## config.mk

```make
export PLATFORM = ihp-sg13g2
export DESIGN_NAME = pueo_command_encoder
export DESIGN_NICKNAME = d
export VERILOG_FILES = /design/src/rtl/pueo_command_pkg.sv /design/src/rtl/pueo_trig_fifo.sv /design/src/rtl/pueo_command_encoder.sv
export SDC_FILE = /design/constraint.sdc
export NUM_CORES = 1
export LEC_CHECK = 0
export BUFFER_PORTS_ARGS = -buffer_cell sg13g2_buf_2
export CORE_ASPECT_RATIO = 0.75
export CORE_MARGIN = 20
export CORE_UTILIZATION = 57
export DETAILED_ROUTE_END_ITERATION = 6
export HOLD_SLACK_MARGIN = 0.02
export PLACE_DENSITY_LB_ADDON = 0.05
export SLEW_MARGIN = 15
export SYNTH_ARGS = -nofsm -noshare
export SYNTH_HDL_FRONTEND = slang
export SYNTH_SLANG_ARGS = --single-unit
```

## constraint.sdc

```tcl
create_clock -name sysclk_i -period 1.7 [get_ports sysclk_i]
set_input_delay 0.51 -clock sysclk_i [delete_from_list [all_inputs] [get_ports sysclk_i]]
set_output_delay 0.51 -clock sysclk_i [all_outputs]
set_load 0.1 [all_outputs]
```

## src/rtl/pueo_command_pkg.sv

```systemverilog
// Shared command-word layout for the PUEO command encoder and decoder.
// Bit positions live here so both ends of the link always agree.
package pueo_command_pkg;

    localparam int CMD_WORD_W        = 32;
    localparam int TRIG_TIME_W       = 15;
    localparam int CMDPROC_DATA_W    = 8;

    localparam int TRIG_TIME_LSB     = 0;
    localparam int TRIG_VALID_BIT    = 15;
    localparam int CMDPROC_DATA_LSB  = 16;
    localparam int CMDPROC_VALID_BIT = 24;
    localparam int CMDPROC_LAST_BIT  = 25;
    localparam int CMDPROC_RST_BIT   = 26;
    localparam int PPS_BIT           = 27;
    localparam int SYNC_BIT          = 28;

    // Bits [31:29] are reserved and always zero.
    function automatic logic [CMD_WORD_W-1:0] pack_command(
        input logic [TRIG_TIME_W-1:0]    trig_time,
        input logic                      trig_valid,
        input logic [CMDPROC_DATA_W-1:0] cmdproc_data,
        input logic                      cmdproc_valid,
        input logic                      cmdproc_last,
        input logic                      cmdproc_rst,
        input logic                      pps,
        input logic                      sync
    );
        logic [CMD_WORD_W-1:0] w;
        w = '0;
        w[TRIG_TIME_LSB +: TRIG_TIME_W]       = trig_time;
        w[TRIG_VALID_BIT]                     = trig_valid;
        w[CMDPROC_DATA_LSB +: CMDPROC_DATA_W] = cmdproc_data;
        w[CMDPROC_VALID_BIT]                  = cmdproc_valid;
        w[CMDPROC_LAST_BIT]                   = cmdproc_last;
        w[CMDPROC_RST_BIT]                    = cmdproc_rst;
        w[PPS_BIT]                            = pps;
        w[SYNC_BIT]                           = sync;
        return w;
    endfunction

endpackage

```

## src/rtl/pueo_trig_fifo.sv

```systemverilog
// Small trigger-time FIFO; DEPTH must be a power of two so pointers wrap freely.
// A push while full is taken only if a pop frees a slot in the same cycle.
module pueo_trig_fifo #(
    parameter int DEPTH = 4,
    parameter int WIDTH = 15
) (
    input  logic             clk,
    input  logic             rst_n,
    input  logic             push,
    input  logic [WIDTH-1:0] push_data,
    input  logic             pop,
    output logic [WIDTH-1:0] pop_data,
    output logic             full,
    output logic             empty
);

    localparam int PTR_W = $clog2(DEPTH);
    localparam int CNT_W = PTR_W + 1;

    logic [WIDTH-1:0] mem [DEPTH];
    logic [PTR_W-1:0] wr_ptr;
    logic [PTR_W-1:0] rd_ptr;
    logic [CNT_W-1:0] count;
    logic             do_push;
    logic             do_pop;

    assign full     = (count == CNT_W'(DEPTH));
    assign empty    = (count == '0);
    assign do_pop   = pop & ~empty;
    assign do_push  = push & (~full | do_pop);
    assign pop_data = mem[rd_ptr];

    always_ff @(posedge clk) begin
        if (rst_n && do_push) begin
            mem[wr_ptr] <= push_data;
        end
    end

    always_ff @(posedge clk) begin
        if (!rst_n) begin
            wr_ptr <= '0;
            rd_ptr <= '0;
            count  <= '0;
        end else begin
            if (do_push) wr_ptr <= wr_ptr + PTR_W'(1);
            if (do_pop)  rd_ptr <= rd_ptr + PTR_W'(1);
            case ({do_push, do_pop})
                2'b10:   count <= count + CNT_W'(1);
                2'b01:   count <= count - CNT_W'(1);
                default: count <= count;
            endcase
        end
    end

endmodule

```

## src/rtl/pueo_command_encoder.sv

```systemverilog
// Builds one 32-bit command word per 16-cycle sync period from pending requests,
// at most one cmdproc byte and the oldest queued trigger time.
module pueo_command_encoder
    import pueo_command_pkg::*;
#(
    parameter int TRIG_FIFO_DEPTH = 4
) (
    input  logic                   sysclk_i,
    input  logic                   rst_n_i,
    input  logic                   sync_i,
    input  logic                   cmdsync_req_i,
    input  logic                   cmdpps_req_i,
    input  logic                   cmdproc_rst_req_i,
    input  logic [7:0]             cmdproc_tdata,
    input  logic                   cmdproc_tvalid,
    input  logic                   cmdproc_tlast,
    output logic                   cmdproc_tready,
    input  logic [14:0]            trig_time_i,
    input  logic                   trig_valid_i,
    output logic [31:0]            command_o,
    output logic                   command_valid_o,
    output logic                   trig_overflow_o,
    output logic [7:0]             trig_overflow_count_o
);

    logic                   pend_sync;
    logic                   pend_pps;
    logic                   pend_rst;
    logic                   word_sync;
    logic                   word_pps;
    logic                   word_rst;
    logic                   byte_accept;
    logic                   fifo_full;
    logic                   fifo_empty;
    logic                   fifo_pop;
    logic [TRIG_TIME_W-1:0] fifo_data;
    logic                   trig_drop;
    logic [CMD_WORD_W-1:0]  next_word;

    // cmdproc stream: a byte transfers on a cycle where tvalid && tready are both
    // high; tready is offered only on sync cycles with no cmdproc reset in flight,
    // so the reset word never carries a byte.
    assign cmdproc_tready = sync_i & rst_n_i & ~(pend_rst | cmdproc_rst_req_i);
    assign byte_accept    = cmdproc_tvalid & cmdproc_tready;

    assign word_sync = pend_sync | cmdsync_req_i;
    assign word_pps  = pend_pps  | cmdpps_req_i;
    assign word_rst  = pend_rst  | cmdproc_rst_req_i;

    // Pop reads the entry present before this edge, so a same-cycle push is never bypassed.
    assign fifo_pop  = sync_i & ~fifo_empty;
    assign trig_drop = trig_valid_i & fifo_full & ~fifo_pop;

    always_comb begin
        next_word = pack_command(
            fifo_pop ? fifo_data : '0,
            fifo_pop,
            byte_accept ? cmdproc_tdata : 8'h00,
            byte_accept,
            byte_accept & cmdproc_tlast,
            word_rst,
            word_pps,
            word_sync
        );
    end

    pueo_trig_fifo #(
        .DEPTH (TRIG_FIFO_DEPTH),
        .WIDTH (TRIG_TIME_W)
    ) u_trig_fifo (
        .clk       (sysclk_i),
        .rst_n     (rst_n_i),
        .push      (trig_valid_i),
        .push_data (trig_time_i),
        .pop       (fifo_pop),
        .pop_data  (fifo_data),
        .full      (fifo_full),
        .empty     (fifo_empty)
    );

    always_ff @(posedge sysclk_i) begin
        if (!rst_n_i) begin
            pend_sync             <= 1'b0;
            pend_pps              <= 1'b0;
            pend_rst              <= 1'b0;
            command_o             <= '0;
            command_valid_o       <= 1'b0;
            trig_overflow_o       <= 1'b0;
            trig_overflow_count_o <= '0;
        end else begin
            if (sync_i) begin
                pend_sync <= 1'b0;
                pend_pps  <= 1'b0;
                pend_rst  <= 1'b0;
                command_o <= next_word;
            end else begin
                pend_sync <= word_sync;
                pend_pps  <= word_pps;
                pend_rst  <= word_rst;
            end
            command_valid_o <= sync_i;
            trig_overflow_o <= trig_drop;
            if (trig_drop && trig_overflow_count_o != 8'hFF) begin
                trig_overflow_count_o <= trig_overflow_count_o + 8'd1;
            end
        end
    end

endmodule

```

## ihp-sg13g2_excerpts/config.mk

```make
# From ihp-sg13g2/config.mk (excerpt)
# A value set with ?= is a default, which the design's own settings replace.
export DONT_USE_CELLS += \
sg13g2_lgcp_1 \
sg13g2_sighold \
sg13g2_slgcp_1 \
sg13g2_dfrbp_2
export MIN_ROUTING_LAYER    ?= Metal2
export MAX_ROUTING_LAYER    ?= Metal5
```

## ihp-sg13g2_excerpts/tech.lef

```lef
# From ihp-sg13g2/lef/sg13g2_tech.lef (excerpt)
LAYER Metal1
  TYPE ROUTING ;
  DIRECTION HORIZONTAL ;
  PITCH 0.42 ;
  WIDTH 0.16 ;
END Metal1
LAYER Metal2
  TYPE ROUTING ;
  DIRECTION VERTICAL ;
  PITCH 0.48 ;
  WIDTH 0.20 ;
END Metal2
LAYER Metal3
  TYPE ROUTING ;
  DIRECTION HORIZONTAL ;
  PITCH 0.42 ;
  WIDTH 0.20 ;
END Metal3
LAYER Metal4
  TYPE ROUTING ;
  DIRECTION VERTICAL ;
  PITCH 0.48 ;
  WIDTH 0.20 ;
END Metal4
LAYER Metal5
  TYPE ROUTING ;
  DIRECTION HORIZONTAL ;
  PITCH 0.42 ;
  WIDTH 0.20 ;
END Metal5
# From ihp-sg13g2/lef/sg13g2_stdcell.lef (excerpt)
SITE CoreSite
  CLASS CORE ;
  SIZE 0.48 BY 3.78 ;
END CoreSite
```

## ihp-sg13g2_excerpts/setRC.tcl

```tcl
# From ihp-sg13g2/setRC.tcl (excerpt)
# Resistance in kohm and capacitance in pF, per um of wire. Final timing uses extracted values instead.
set_layer_rc -layer Metal2 -resistance 2.53519E-03 -capacitance 1.69121E-04
set_layer_rc -layer Metal3 -resistance 1.54329E-03 -capacitance 1.82832E-04
set_layer_rc -layer Metal4 -resistance 6.31424E-04 -capacitance 1.66454E-04
set_layer_rc -layer Metal5 -resistance 6.84051E-04 -capacitance 8.57431E-05
set_wire_rc -signal -resistance 2.07259E-03 -capacitance 1.73072E-04
set_wire_rc -clock -resistance 2.48603E-03 -capacitance 1.44812E-04
```

## ihp-sg13g2_excerpts/cells.lib

```liberty
/* Parts of the Liberty data used for synthesis and timing (excerpt, values as in the source).
   Cells: for some kinds of gate, the type with the most total area after synthesis (run 1). Some
   cells of the worst setup path after synthesis (run 1) are included. Delay tables are given for
   some arcs of that path. Everything else is left out. */
/* ihp-sg13g2/lib/sg13g2_stdcell_typ_1p20V_25C.lib */
library (sg13g2_stdcell_typ_1p20V_25C) {
  delay_model : table_lookup;
  capacitive_load_unit (1,pf);
  leakage_power_unit : "1pW";
  time_unit : "1ns";
  voltage_unit : "1V";
  nom_temperature : 25;
  nom_voltage : 1.2;
  operating_conditions (sg13g2_stdcell_typ_1p20V_25C) {
    process : 1;
    temperature : 25;
    voltage : 1.2;
  }
  lu_table_template (TIMING_DELAY_7x7ds1) {
    variable_1 : input_net_transition;
    variable_2 : total_output_net_capacitance;
  }
  cell (sg13g2_and2_1) {
    area : 9.072;
    pin (X) {
      direction : "output";
      function : "(A*B)";
      timing () {
        related_pin : "A";
        timing_sense : positive_unate;
        timing_type : combinational;
        cell_rise (TIMING_DELAY_7x7ds1) {
          index_1 ("0.0186, 0.0966, 0.174, 0.3294, 0.6408, 1.263, 2.5074");
          index_2 ("0.001, 0.0234, 0.039, 0.0648, 0.108, 0.18, 0.3");
          values ( \
            "0.0662975, 0.135082, 0.178785, 0.250414, 0.370133, 0.569514, 0.901405", \
            "0.0984872, 0.168245, 0.211872, 0.283658, 0.403311, 0.603293, 0.934841", \
            "0.119611, 0.190195, 0.234048, 0.305842, 0.425474, 0.624939, 0.957404", \
            "0.149466, 0.222967, 0.266575, 0.337999, 0.457728, 0.657588, 0.989787", \
            "0.189275, 0.270038, 0.31354, 0.384691, 0.503639, 0.703789, 1.03538", \
            "0.24278, 0.336912, 0.380839, 0.4522, 0.570777, 0.769751, 1.10164", \
            "0.314294, 0.430414, 0.478318, 0.550556, 0.670703, 0.870141, 1.2022" \
          );
        }
      }
    }
    pin (A) {
      direction : "input";
      capacitance : 0.00254256;
      rise_capacitance : 0.00254437;
      fall_capacitance : 0.00254074;
    }
    pin (B) {
      direction : "input";
      capacitance : 0.00253612;
      rise_capacitance : 0.0025895;
      fall_capacitance : 0.00248274;
    }
  }
  cell (sg13g2_buf_4) {
    area : 14.5152;
    pin (X) {
      direction : "output";
      function : "A";
      timing () {
        related_pin : "A";
        timing_sense : positive_unate;
        timing_type : combinational;
        cell_rise (TIMING_DELAY_7x7ds1) {
          index_1 ("0.0186, 0.0966, 0.174, 0.3294, 0.6408, 1.263, 2.5074");
          index_2 ("0.001, 0.0936, 0.156, 0.2592, 0.432, 0.72, 1.2");
          values ( \
            "0.0708627, 0.146472, 0.190494, 0.262318, 0.382614, 0.582578, 0.915767", \
            "0.112562, 0.189354, 0.233147, 0.305124, 0.425221, 0.625319, 0.958699", \
            "0.142069, 0.221334, 0.264958, 0.336668, 0.456993, 0.657009, 0.989728", \
            "0.186016, 0.270647, 0.313167, 0.384914, 0.504516, 0.704125, 1.03711", \
            "0.250398, 0.343617, 0.387176, 0.458528, 0.576566, 0.774763, 1.10751", \
            "0.343592, 0.452729, 0.497676, 0.567669, 0.685707, 0.882699, 1.21466", \
            "0.476174, 0.609273, 0.659483, 0.731131, 0.84833, 1.04444, 1.3752" \
          );
        }
      }
    }
    pin (A) {
      direction : "input";
      capacitance : 0.00370215;
      rise_capacitance : 0.0038592;
      fall_capacitance : 0.00354511;
    }
  }
  cell (sg13g2_buf_8) {
    area : 23.5872;
    cell_leakage_power : 692.69;
    pin (X) {
      direction : "output";
      function : "A";
    }
    pin (A) {
      direction : "input";
      capacitance : 0.00856578;
      rise_capacitance : 0.00870885;
      fall_capacitance : 0.00842272;
    }
  }
  cell (sg13g2_dfrbpq_1) {
    area : 48.9888;
    cell_leakage_power : 510.516;
    pin (Q) {
      direction : "output";
      function : "IQ";
    }
    pin (CLK) {
      direction : "input";
      capacitance : 0.00276968;
      rise_capacitance : 0.00296935;
      fall_capacitance : 0.00253673;
    }
    pin (D) {
      direction : "input";
      capacitance : 0.00141962;
      rise_capacitance : 0.00140953;
      fall_capacitance : 0.00142972;
    }
    pin (RESET_B) {
      direction : "input";
      capacitance : 0.00508666;
      rise_capacitance : 0.00509659;
      fall_capacitance : 0.00507838;
    }
    ff (IQ,IQN) {
      clear : "RESET_B'";
      clocked_on : "CLK";
      next_state : "D";
    }
  }
  cell (sg13g2_mux2_1) {
    area : 18.144;
    cell_leakage_power : 246.339;
    pin (X) {
      direction : "output";
      function : "(!S*A0)+(S*A1)";
    }
    pin (A0) {
      direction : "input";
      capacitance : 0.00278055;
      rise_capacitance : 0.00282301;
      fall_capacitance : 0.00273808;
    }
    pin (A1) {
      direction : "input";
      capacitance : 0.00288461;
      rise_capacitance : 0.0029269;
      fall_capacitance : 0.00284232;
    }
    pin (S) {
      direction : "input";
      capacitance : 0.00505031;
      rise_capacitance : 0.00509659;
      fall_capacitance : 0.00500403;
    }
  }
  cell (sg13g2_o21ai_1) {
    area : 9.072;
    cell_leakage_power : 126.64;
    pin (Y) {
      direction : "output";
      function : "!((A1+A2)*B1)";
    }
    pin (A1) {
      direction : "input";
      capacitance : 0.00337155;
      rise_capacitance : 0.00346418;
      fall_capacitance : 0.00327892;
    }
    pin (A2) {
      direction : "input";
      capacitance : 0.0033406;
      rise_capacitance : 0.00352754;
      fall_capacitance : 0.00315366;
    }
    pin (B1) {
      direction : "input";
      capacitance : 0.00320963;
      rise_capacitance : 0.00329962;
      fall_capacitance : 0.00311964;
    }
  }
}
```

Word-level counts from Yosys, hierarchy flattened

Memory sizes are Yosys's and may differ from the RTL's. A register that Yosys moved wholly into a read port is not among the register bits.
Index checks and enable logic that the tools add are counted.
W data, S select, Z words.

Register bits: 49
Memory bits (writable): 60
Bits of input ports: 32
Logic and storage cells: 50
Memories kept: 1

Memory list:

| memory          | words | width | read ports | clocked after Yosys merged registers in | write ports | line                 | source |
|---|---|---|---|---|---|---|---|
| u_trig_fifo.mem | 4     | 15    | 1          | 1                                       | 1           | pueo_trig_fifo.sv:20 | `logic [WIDTH-1:0] mem [DEPTH];` |

Add/sub/neg operators: 5
Equal/unequal tests: 4
Multiplexer cells: 7
Bitwise operators: 18
Reductions and logical operators: 5

Operator list:

| kind                  | number |
|---|---|
| $mux W15              | 1 |
| $and A1 B1 Y1         | 9 |
| $add A8 B1 Y8 const B | 1 |
| $mux W8               | 1 |
| $ne A8 B8 Y1 const B  | 1 |
| $pmux W3 S2           | 1 |
| $not A1 Y1            | 5 |
| $add A2 B1 Y2 const B | 2 |
| $mux W2               | 2 |
| $or A1 B1 Y1          | 4 |
| $add A3 B1 Y3 const B | 1 |
| $eq A3 B3 Y1 const B  | 1 |
| $logic_not A3 Y1      | 1 |
| $sub A3 B1 Y3 const B | 1 |
| $eq A2 B1 Y1 const B  | 1 |
| $eq A2 B2 Y1 const B  | 1 |
| $logic_and A1 B1 Y1   | 2 |
| $mux W1               | 2 |
| $reduce_bool A2 Y1    | 1 |
| $reduce_or A2 Y1      | 1 |

Longest topological paths before layout

Gate-level depths: netlist (run 1).

Depth after elaboration: 9
Gate-level depth with buffers: 7
Mapped depth without buffers: 4

Modules after synthesis

From an unflattened synthesis (run 1), not the netlist that was laid out.

Cells, all modules: 372
Area, all modules: 9035.1 µm²

By module, submodules not included:

| module               | instances | cells each | area an instance (µm²) | sequential area each (µm²) |
|---|---|---|---|---|
| pueo_trig_fifo       | 1         | 207        | 5806.0                 | 3380.2 |
| pueo_command_encoder | 1         | 165        | 3229.0                 | 2057.5 |

Worst setup path after synthesis (run 1)

No wires, ideal clock.

Path type: input port to output port
From: input port sync_i
To: output port cmdproc_tready
Data arrival time: 1047 ps
Required time: 1190 ps
Path slack: 143 ps
Stages on the path: 3
Buffers on the path: 1
Cell sequence: buf_4 -> and2_1 -> and2_1

Word-level cells in the longest chain between the ends: 2

Ends and longest elaborated chain:

| what                       | line                       | source |
|---|---|---|
| from (decl)                | pueo_command_encoder.sv:10 | `input logic sync_i,` |
| $and A1 B1 Y1 (2 in a row) | pueo_command_encoder.sv:43 | `assign cmdproc_tready = sync_i & rst_n_i & ~(pend_rst \| cmdproc_rst_req_i);` |
| to (decl)                  | pueo_command_encoder.sv:17 | `output logic cmdproc_tready,` |

Every way passes these cells.

Worst setup path in the final report (run 1)

From: input port rst_n_i
To: output port cmdproc_tready

Word-level cells in the longest chain between the ends: 2

Ends and longest elaborated chain:

| what                       | line                       | source |
|---|---|---|
| from (decl)                | pueo_command_encoder.sv:9  | `input logic rst_n_i,` |
| $and A1 B1 Y1 (2 in a row) | pueo_command_encoder.sv:43 |  |

Every way passes these cells.

The excerpt's cells in the synthesized netlist (run 1)

Instances and area:

| cell type        | number | area (µm²) |
|---|---|---|
| dfrbpq_1         | 111    | 5437.8 |
| mux2_1           | 61     | 1106.8 |
| o21ai_1          | 24     | 217.7 |
| buf_8            | 8      | 188.7 |
| and2_1           | 15     | 136.1 |
| buf_4            | 5      | 72.6 |
| other types (27) | 167    | 1905.1 |
| total            | 391    | 9064.7 |

Worst setup path after synthesis (run 1), arc by arc

No wires, ideal clock.

Path type: input port to output port
Input arrival: 0.5100 ns

Arc by arc:

| cell type | timing arc | edge in and out | input slew (ns) | load (pF) | arc delay (ns) | arrival at the output (ns) |
|---|---|---|---|---|---|---|
| buf_4     | A to X     | rise to rise    | 0.0000          | 0.0345    | 0.0882         | 0.5982 |
| and2_1    | A to X     | rise to rise    | 0.0504          | 0.0040    | 0.0885         | 0.6867 |
| and2_1    | A to X     | rise to rise    | 0.0311          | 0.1026    | 0.3605         | 1.0472 |

Data arrival time: 1.0472 ns
Required time: 1.1900 ns
Path slack: 0.1428 ns

==> results of run 1 <==
[area by class of cell]
class                      count  area share
clock buffer                  17      0.0671
sequential                   111       0.487
multi-input combinational    222       0.276
timing repair buffer         101      0.0818
tie                          114      0.0741
inverter                      27      0.0135
clock inverter                 1    0.000488
[cells by family after synthesis]
family          after synthesis  share of synthesized area
compound gates               49                     0.0562
xor+xnor                      3                    0.00480
buf+inv                      56                     0.0590
flops                       111                      0.600
mux                          76                      0.185
other cells                   2                    0.00160
simple gates                 94                     0.0933
[final timing paths]
path,depth (start not counted),to
worst max-delay path,4,cmdproc_tready
worst min-delay path,2,command_o[6]$_SDFFE_PN0P_
worst max register to register,5,u_trig_fifo.mem[3][7]$_DFFE_PP_
worst min register to register,2,command_o[6]$_SDFFE_PN0P_
[registers in the layout, summed over array words and instances, names as in the netlist, named ones only]
register	cells
u_trig_fifo.mem	60
command_o	29
trig_overflow_count_o	8
u_trig_fifo.count	3
u_trig_fifo.rd_ptr	2
u_trig_fifo.wr_ptr	2
command_valid_o	1
pend_pps	1
pend_rst	1
pend_sync	1
trig_overflow_o	1
[metal layers]
metal,GRT usage,share of wire,vias up
Metal1,-,-,1749
Metal2,0.173,0.53,1395
Metal3,0.117,0.47,14
Metal4,0,0.0047,0
Metal5,0,0,-
[Yosys cell counts (all sizes together)]
cell type | count | share of area
a21o | 10 | 0.014
a21oi | 10 | 0.011
a221oi | 4 | 0.0064
a22oi | 1 | 0.0012
and2 | 15 | 0.015
and3 | 3 | 0.0042
and4 | 5 | 0.0080
buf | 29 | 0.042
dfrbpq | 111 | 0.60
inv | 27 | 0.017
mux2 | 61 | 0.12
mux4 | 15 | 0.063
nand2 | 24 | 0.020
nand2b | 2 | 0.0020
nand3 | 7 | 0.0070
nand4 | 3 | 0.0036
nor2 | 20 | 0.017
nor2b | 1 | 0.0014
nor3 | 10 | 0.010
nor4 | 2 | 0.0036
o21ai | 24 | 0.024
or2 | 2 | 0.0020
tiehi | 1 | 0.00080
tielo | 1 | 0.00080
xnor2 | 3 | 0.0048
[power by group]
part / total (mW) / switching (mW) / internal [mW]
sequential: 4.29 / 0.153 / 4.13
clock: 2.12 / 0.705 / 1.41
combinational: 0.785 / 0.392 / 0.393
total: 7.19 / 1.25 / 5.94
[critical path, cell delays in order]
cell and delay, ns:
buf_2 0.09, and2_1 0.12, and2_1 0.15, buf_16 0.12
[per-stage QoR]
step                total power, mW  setup slack [ns]  hold WS [ns]  cell area [um2]
detailed placement             5.10             0.124         0.276            10400
global route                   7.40             0.173         0.298            11200
global placement               5.08             0.142         0.270            10400
CTS                            7.23             0.205         0.286            11200
finish                         7.19             0.210         0.281            11200
floorplan                      4.92             0.143         0.289             9880
==> impl_metrics.yaml, run 1 <==
status:
  status: "complete, but fails checks"
  violations: "max-fanout violations"
timing:
  rsz0062_at_grt: "false"
  fanout_violations: 1
  clock.fmax_ghz: 0.671
  min_period_ns: 1.49
  fin_crit_sh: 0.877
  worstMarginPinSlew_ns: 0.351
  max_slew_margin: 0.860
  hold_violations: 0
  final-setup-viol-count: 0
  final.setup.tns_ns: 0
  clock_skew_ns: 0.0143
  drv_slew: 0
clock_network:
  cts_buffers: 17
  hold_buffers: 0
  path_clk_slew_ns: 0.03
  clock_path_buffers: 2
  htreeDepth: 4
  cts_setup_buffers: 0
  root_buffer: "buf_8"
  clkLatencyLatePin_ns: 0.30
  clock-sinks: 111
  cts_tree: "done"
  postCtsResizedCells: 0
place:
  place.gp.congestion: 0.473
  dp_hpwl_um: 10900
  io_buffer_count: 71
  post-place-cells: 575
layout:
  stdcell_count: 593
  flow.area_growth_from_synthesis_pct: 23.1
  final_nets: 626
  diodes: 0
  fin_util: 0.725
  layout_common_cells: "dfrbpq_1, tiehi, buf_2, mux2_1, inv_1"
  n_fill_cell: 646
  drive_gt1_frac: 0.170
  seqCellArea_um2: 5440
  multi_input_area_um2: 3080
global_routing:
  grt-ovfl-total: 0
  grt_max_degree: 17
  grt_util_all_layers: 0.0708
  antenna_found_initial: 0
  grt_pass1_vias: 3459
  grt_pass1_wl_um: 22300
drt:
  avgViaCountPerCell: 5.33
  vias: 3158
  metal3_length_um: 6560
  wl_per_cell_um: 23.7
  ant_nets: 0
  wl_metal2_um: 7440
  drt-initial-drc-count: 152
  wirelength_um: 14100
  drt_first_pass_iters: 4
  route.detailed.drc: 0
  dr_wl_metal4_um: 66
yosys:
  synth_cells: 391
  synthesis.area_um2: 9060
  syn_avg_cell_area_um2: 23.2
  synthDistinctLibCells: 33
  synth_seq_area_share: 0.600
  yosysWarnings: 1
  synth-seq-cells: 111
setup_path:
  reg2reg_slack_ns: 0.38
  critPathLaunch: "rst_n_i"
  setup.worst_path.start_class: "primary input"
  worst_ep_required_time_ns: 1.19
  worst_ep_arrival_time_ns: 0.98
  r2r_start: "u_trig_fifo.count[0]$_SDFFE_PN0P_"
  critPathCaptureType: "primary output"
  worstSetupPathType: "primary input to primary output"
  crit_path_max_fanout: 7
worst_hold_path:
  hp-class: "register to register"
  worstHoldStart: "command_o[6]$_SDFFE_PN0P_"
die:
  chipWidth_um: 186
  fp.dieH_um: 149
  rows: 28
  die_area_um2: 27700
  io-pin-count: 75
  taps: 0
  initial_core_util: 0.589
  core-area_um2: 15400
power_and_ir_drop:
  max-vdd-ir-drop_mv: 9.93
  power_density_nw_per_um2: 644
  leakagePower_nw: 343
flow_run:
  cap_violations: 0
No activity file was read; power rests on OpenSTA's default activity.
==> run 2, diff against run 1 <==
--- a/config.mk
+++ b/config.mk
@@ -5,9 +5,9 @@
 export SDC_FILE = /design/constraint.sdc
 export NUM_CORES = 1
 export LEC_CHECK = 0
+export ABC_AREA = 1
 export BUFFER_PORTS_ARGS = -buffer_cell sg13g2_buf_2
-export CORE_ASPECT_RATIO = 0.75
-export CORE_MARGIN = 20
+export CORE_MARGIN = 18
 export CORE_UTILIZATION = 57
 export DETAILED_ROUTE_END_ITERATION = 6
 export HOLD_SLACK_MARGIN = 0.02
==> impl_metrics.yaml, run 2 <==
setup_path:
  reg2reg_depth: 9
  worst_ep_required_time_ns: 1.19
  worst_ep_arrival_time_ns: 0.99
  crit_path_max_fanout: 3
  worstSetupPathType: "primary input to primary output"
  critPathCaptureType: "primary output"
  setup.worst_path.start_class: "primary input"
layout:
  final_nets: 786
  top_register: "u_trig_fifo.mem"
  stdcell_count: 753
  largest_register_ffs: 60
  layout_common_cells: "dfrbpq_1, tiehi, o21ai_1, nand2_1, buf_2"
  final_area_um2: 10900
  n_fill_cell: 783
  fin_util: 0.692
  seqCellArea_um2: 5440
  reg_top3: "u_trig_fifo.mem: 60 flops, command_o: 29 flops, trig_overflow_count_o: 8 flops"
  diodes: 0
  multi_input_area_um2: 2940
  flow.area_growth_from_synthesis_pct: 18.9
  drive_gt1_frac: 0.150
drt:
  wl_per_cell_um: 20.9
  metal3_length_um: 6740
  route.detailed.drc: 0
  vias: 3958
  drt_first_pass_iters: 4
  wirelength_um: 15700
  wl_metal2_um: 8650
  dr_wl_metal4_um: 295
  ant_nets: 0
  drt-initial-drc-count: 145
  avgViaCountPerCell: 5.26
timing:
  fin_ws_ns: 0.200
  fanout_violations: 1
  hold_violations: 0
  max_slew_margin: 0.911
  final.setup.tns_ns: 0
  worstMarginPinSlew_ns: 0.224
  final-setup-viol-count: 0
  min_period_ns: 1.50
  clock.fmax_ghz: 0.667
  hold-worst-slack_ns: 0.292
  clock_skew_ns: 0.00605
  rsz0062_at_grt: "false"
  drv_slew: 0
  fin_crit_sh: 0.882
global_routing:
  metal4_usage: 0
  grt_util_all_layers: 0.0824
  use_metal2: 0.208
  grt_use_metal3: 0.130
  antenna_found_initial: 0
  grt-ovfl-total: 0
  gr-max-usage-layer: "Metal2"
  grt_pass1_wl_um: 25200
  grt_max_degree: 17
  grt_pass1_vias: 4071
power_and_ir_drop:
  p_total_mw: 6.40
  p_comb_frac: 0.132
  p_sw_mw: 1.32
  leakagePower_nw: 356
  p_sw_frac: 0.206
  power_density_nw_per_um2: 585
  seqPwrFrac: 0.665
  max-vdd-ir-drop_mv: 11.6
  p_int_mw: 5.08
  clockPowerShare: 0.203
die:
  core-area_um2: 15800
  io-pin-count: 75
  initial_core_util: 0.582
  taps: 0
  rows: 33
  chipWidth_um: 163
  fp.dieH_um: 163
  die_area_um2: 26600
clock_network:
  cts_setup_buffers: 0
  clock-sinks: 111
  cts_tree: "done"
  hold_buffers: 0
  postCtsResizedCells: 0
  cts_buffers: 17
  clkLatencyLatePin_ns: 0.34
  clock_path_buffers: 2
  root_buffer: "buf_4"
  path_clk_slew_ns: 0.03
  htreeDepth: 4
flow_run:
  cap_violations: 0
status:
  status: "complete, but fails checks"
  violations: "max-fanout violations"
place:
  dp_hpwl_um: 12600
  dpl_cell_area_um2: 10500
  pre_cts_ws_ns: 0.136
  place.gp.congestion: 0.466
  io_buffer_count: 71
  post-place-cells: 735
worst_hold_path:
  hp-class: "register to register"
  whs_path_depth: 2
yosys:
  yosysWarnings: 1
  synth_area_leaders: "dfrbpq_1, o21ai_1, nand2_1"
  yosys-top-cells-count: "dfrbpq_1, o21ai_1, nand2_1"
  yosysMostFrequentCell: "dfrbpq_1"
  synth_cells: 539
  synth-seq-cells: 111
  synthesis.area_um2: 9200
  yosysTopAreaCellShare: 0.591
  synth_top_area_cell: "dfrbpq_1"
  syn_avg_cell_area_um2: 17.1
  synthDistinctLibCells: 26
  synth_seq_area_share: 0.591
  synth_flop_cell: "dfrbpq_1"
run 2: cell types whose count changed after synthesis, moves of 14 or more:
| cell | delta |
|---|---|
| nand2_1 | +62 |
| a21oi_1 | +21 |
| mux2_1 | -61 |
| nor2_1 | +37 |
| and2_1 | -14 |
| mux4_1 | -15 |
| inv_1 | +18 |
| a22oi_1 | +24 |
| o21ai_1 | +83 |
run 2: worst paths after layout:
check | to | startpoint | slack (ns)
max reg2reg | u_trig_fifo.mem[0][8]$_DFFE_PP_ | u_trig_fifo.count[0]$_SDFFE_PN0P_ | 0.44
min reg2reg | u_trig_fifo.mem[2][4]$_DFFE_PP_ | u_trig_fifo.mem[2][4]$_DFFE_PP_ | 0.29
min | u_trig_fifo.mem[2][4]$_DFFE_PP_ | u_trig_fifo.mem[2][4]$_DFFE_PP_ | 0.29
max | cmdproc_tready | cmdproc_rst_req_i | 0.20
run 2: cells by family (layout without fill, tap and decap cells):
family,Yosys count,in the layout,synth area share
AO/OA/AOI/OAI,165,165,0.169
XOR/XNOR,4,4,0.00631
buffers and inverters,86,188,0.0884
flip-flops,111,111,0.591
other,2,114,0.00158
AND/OR/NAND/NOR,171,171,0.144
run 2: critical path, cell delays in order:
cell,delay (ns)
buf_2,0.06
nor2_1,0.10
nor2b_2,0.19
buf_16,0.12
run 2: final cells by class:
class / instances / share of cell area
clock buffers: 17 / 0.0358
clock inverters: 1 / 0.000498
inverters: 50 / 0.0267
multi-input cells: 340 / 0.268
flip-flops and latches: 111 / 0.497
tie cells: 114 / 0.0756
repair buffers: 120 / 0.0959
run 2: layer usage:
layer	part of all wire	vias up
Metal1	-	2178
Metal2	0.55	1713
Metal3	0.43	63
Metal4	0.019	4
Metal5	0.00083	-
run 2: power groups by stage:
stage | registers [mW] | logic [mW] | clock network [mW]
floorplan | 4.40 | 0.499 | 0
global placement | 4.29 | 0.817 | 0
detailed placement | 4.30 | 0.845 | 0
CTS | 4.26 | 0.848 | 1.33
global route | 4.29 | 0.950 | 1.43
finish | 4.26 | 0.847 | 1.30
==> run 3, diff against run 2 <==
--- a/config.mk
+++ b/config.mk
@@ -11,7 +11,7 @@
 export CORE_UTILIZATION = 57
 export DETAILED_ROUTE_END_ITERATION = 6
 export HOLD_SLACK_MARGIN = 0.02
-export PLACE_DENSITY_LB_ADDON = 0.05
+export PLACE_DENSITY = 0.89
 export SLEW_MARGIN = 15
 export SYNTH_ARGS = -nofsm -noshare
 export SYNTH_HDL_FRONTEND = slang
==> constraint.sdc (replaced) <==
create_clock -name sysclk_i -period 1.7 [get_ports sysclk_i]
set_input_delay 0.51 -clock sysclk_i [delete_from_list [all_inputs] [get_ports sysclk_i]]
set_output_delay 0.51 -clock sysclk_i [all_outputs]
set_load 0.05 [all_outputs]
==> impl_metrics.yaml, run 3 (same netlist as run 2, synthesis figures left out) <==
layout:
  reg_top3: "u_trig_fifo.mem: 60 flops, command_o: 29 flops, trig_overflow_count_o: 8 flops"
  stdcell_count: 758
  largest_register_ffs: 60
  drive_gt1_frac: 0.141
  flow.area_growth_from_synthesis_pct: 18.8
  top_register: "u_trig_fifo.mem"
  layout_common_cells: "dfrbpq_1, tiehi, o21ai_1, nand2_1, buf_2"
  final_area_um2: 10900
  diodes: 0
  final_nets: 791
place:
  pre_cts_ws_ns: 0.122
  dp_hpwl_um: 13400
  place.gp.congestion: 0.457
  dpl_cell_area_um2: 10500
  io_buffer_count: 71
  post-place-cells: 740
setup_path:
  worstSetupPathType: "primary input to primary output"
  worst_ep_required_time_ns: 1.19
  critPathCaptureType: "primary output"
  cp_top_family: "simple AND/OR/NAND/NOR gates"
  worst_ep_arrival_time_ns: 1.04
  cp_num_buf_inv: 2
  cpMostUsedCell: "buf_2"
  crit_chain: "buf_2 -> nor2_1 -> nor2b_1 -> buf_2"
  cpMaxStageDelayCell: "nor2b_1"
  max_stage_delay_ns: 0.18
  setup.worst_path.start_class: "primary input"
  crit_path_max_fanout: 3
clock_network:
  htreeDepth: 4
  cts_tree: "done"
  cts_buffers: 17
  cts_setup_buffers: 0
  clock-sinks: 111
  postCtsResizedCells: 0
  clock_path_buffers: 2
  clkLatencyLatePin_ns: 0.33
  path_clk_slew_ns: 0.04
  root_buffer: "buf_4"
  hold_buffers: 0
flow_run:
  cap_violations: 0
power_and_ir_drop:
  leakagePower_nw: 369
  max-vdd-ir-drop_mv: 10.2
  p_total_mw: 6.33
  power_density_nw_per_um2: 579
timing:
  max_slew_margin: 0.847
  clock.fmax_ghz: 0.645
  worstMarginPinSlew_ns: 0.384
  fanout_violations: 1
  rsz0062_at_grt: "false"
  clock_skew_ns: 0.00412
  hold_violations: 0
  final-setup-viol-count: 0
  drv_slew: 0
  min_period_ns: 1.55
  final.setup.tns_ns: 0
  fin_ws_ns: 0.149
  fin_crit_sh: 0.913
drt:
  wl_per_cell_um: 22.3
  wirelength_um: 16900
  route.detailed.drc: 0
  ant_nets: 0
  drt-initial-drc-count: 274
  drt_first_pass_iters: 4
  vias: 4105
  avgViaCountPerCell: 5.42
die:
  initial_core_util: 0.582
  rows: 33
  core-area_um2: 15800
  chipWidth_um: 163
  taps: 0
  die_area_um2: 26600
  io-pin-count: 75
  fp.dieH_um: 163
global_routing:
  grt_max_degree: 17
  grt-ovfl-total: 0
  antenna_found_initial: 0
  grt_pass1_vias: 4239
  grt_util_all_layers: 0.0872
  grt_pass1_wl_um: 26700
worst_hold_path:
  hp-class: "register to register"
status:
  status: "complete, but fails checks"
  violations: "max-fanout violations"
run 3: worst min-delay path, cell delays in order, from the launching register on:
cell	delay, ns
dfrbpq_1	0.18
nand2_1	0.04
o21ai_1	0.04
run 3: stage by stage:
step / hold WS [ns] / util
3_5_place_dp: 0.281 / 0.666
2_1_floorplan: 0.267 / -
4_1_cts: 0.292 / 0.691
3_3_place_gp: 0.278 / 0.666
6_report: 0.289 / 0.691
5_1_grt: 0.303 / 0.691
run 3: where the power goes:
group / internal [mW] / total (mW) / switching, mW
clock network: 0.711 / 1.29 / 0.580
registers: 4.10 / 4.27 / 0.166
logic: 0.263 / 0.772 / 0.509
run 3: worst paths after layout:
kind                                         startpoint                               endpoint  slack [ns]  depth (start not counted)
setup / recovery                      cmdproc_rst_req_i                         cmdproc_tready        0.15                          4
setup reg to reg  trig_overflow_count_o[1]$_SDFFE_PN0P_  trig_overflow_count_o[0]$_SDFFE_PN0P_        0.32                          7
hold reg to reg         u_trig_fifo.mem[2][8]$_DFFE_PP_        u_trig_fifo.mem[2][8]$_DFFE_PP_        0.29                          2
hold / removal          u_trig_fifo.mem[2][8]$_DFFE_PP_        u_trig_fifo.mem[2][8]$_DFFE_PP_        0.29                          2
run 3: layer usage:
metal	wire (um)	vias up	part of all wire	global-route usage
Metal2	9330	1803	0.55	0.231
Metal1	-	2195	-	-
Metal4	592	0	0.035	0.00120
Metal3	6950	107	0.41	0.129
Metal5	0	-	0	0
run 3: final cells by class:
class | instances | area [um2]
sequential | 111 | 5440
clock buffer | 17 | 392
inverter | 50 | 292
timing repair buffer | 125 | 1040
clock inverter | 1 | 5.44
fill | 725 | 4880
tie | 114 | 827
multi-input combinational | 340 | 2930
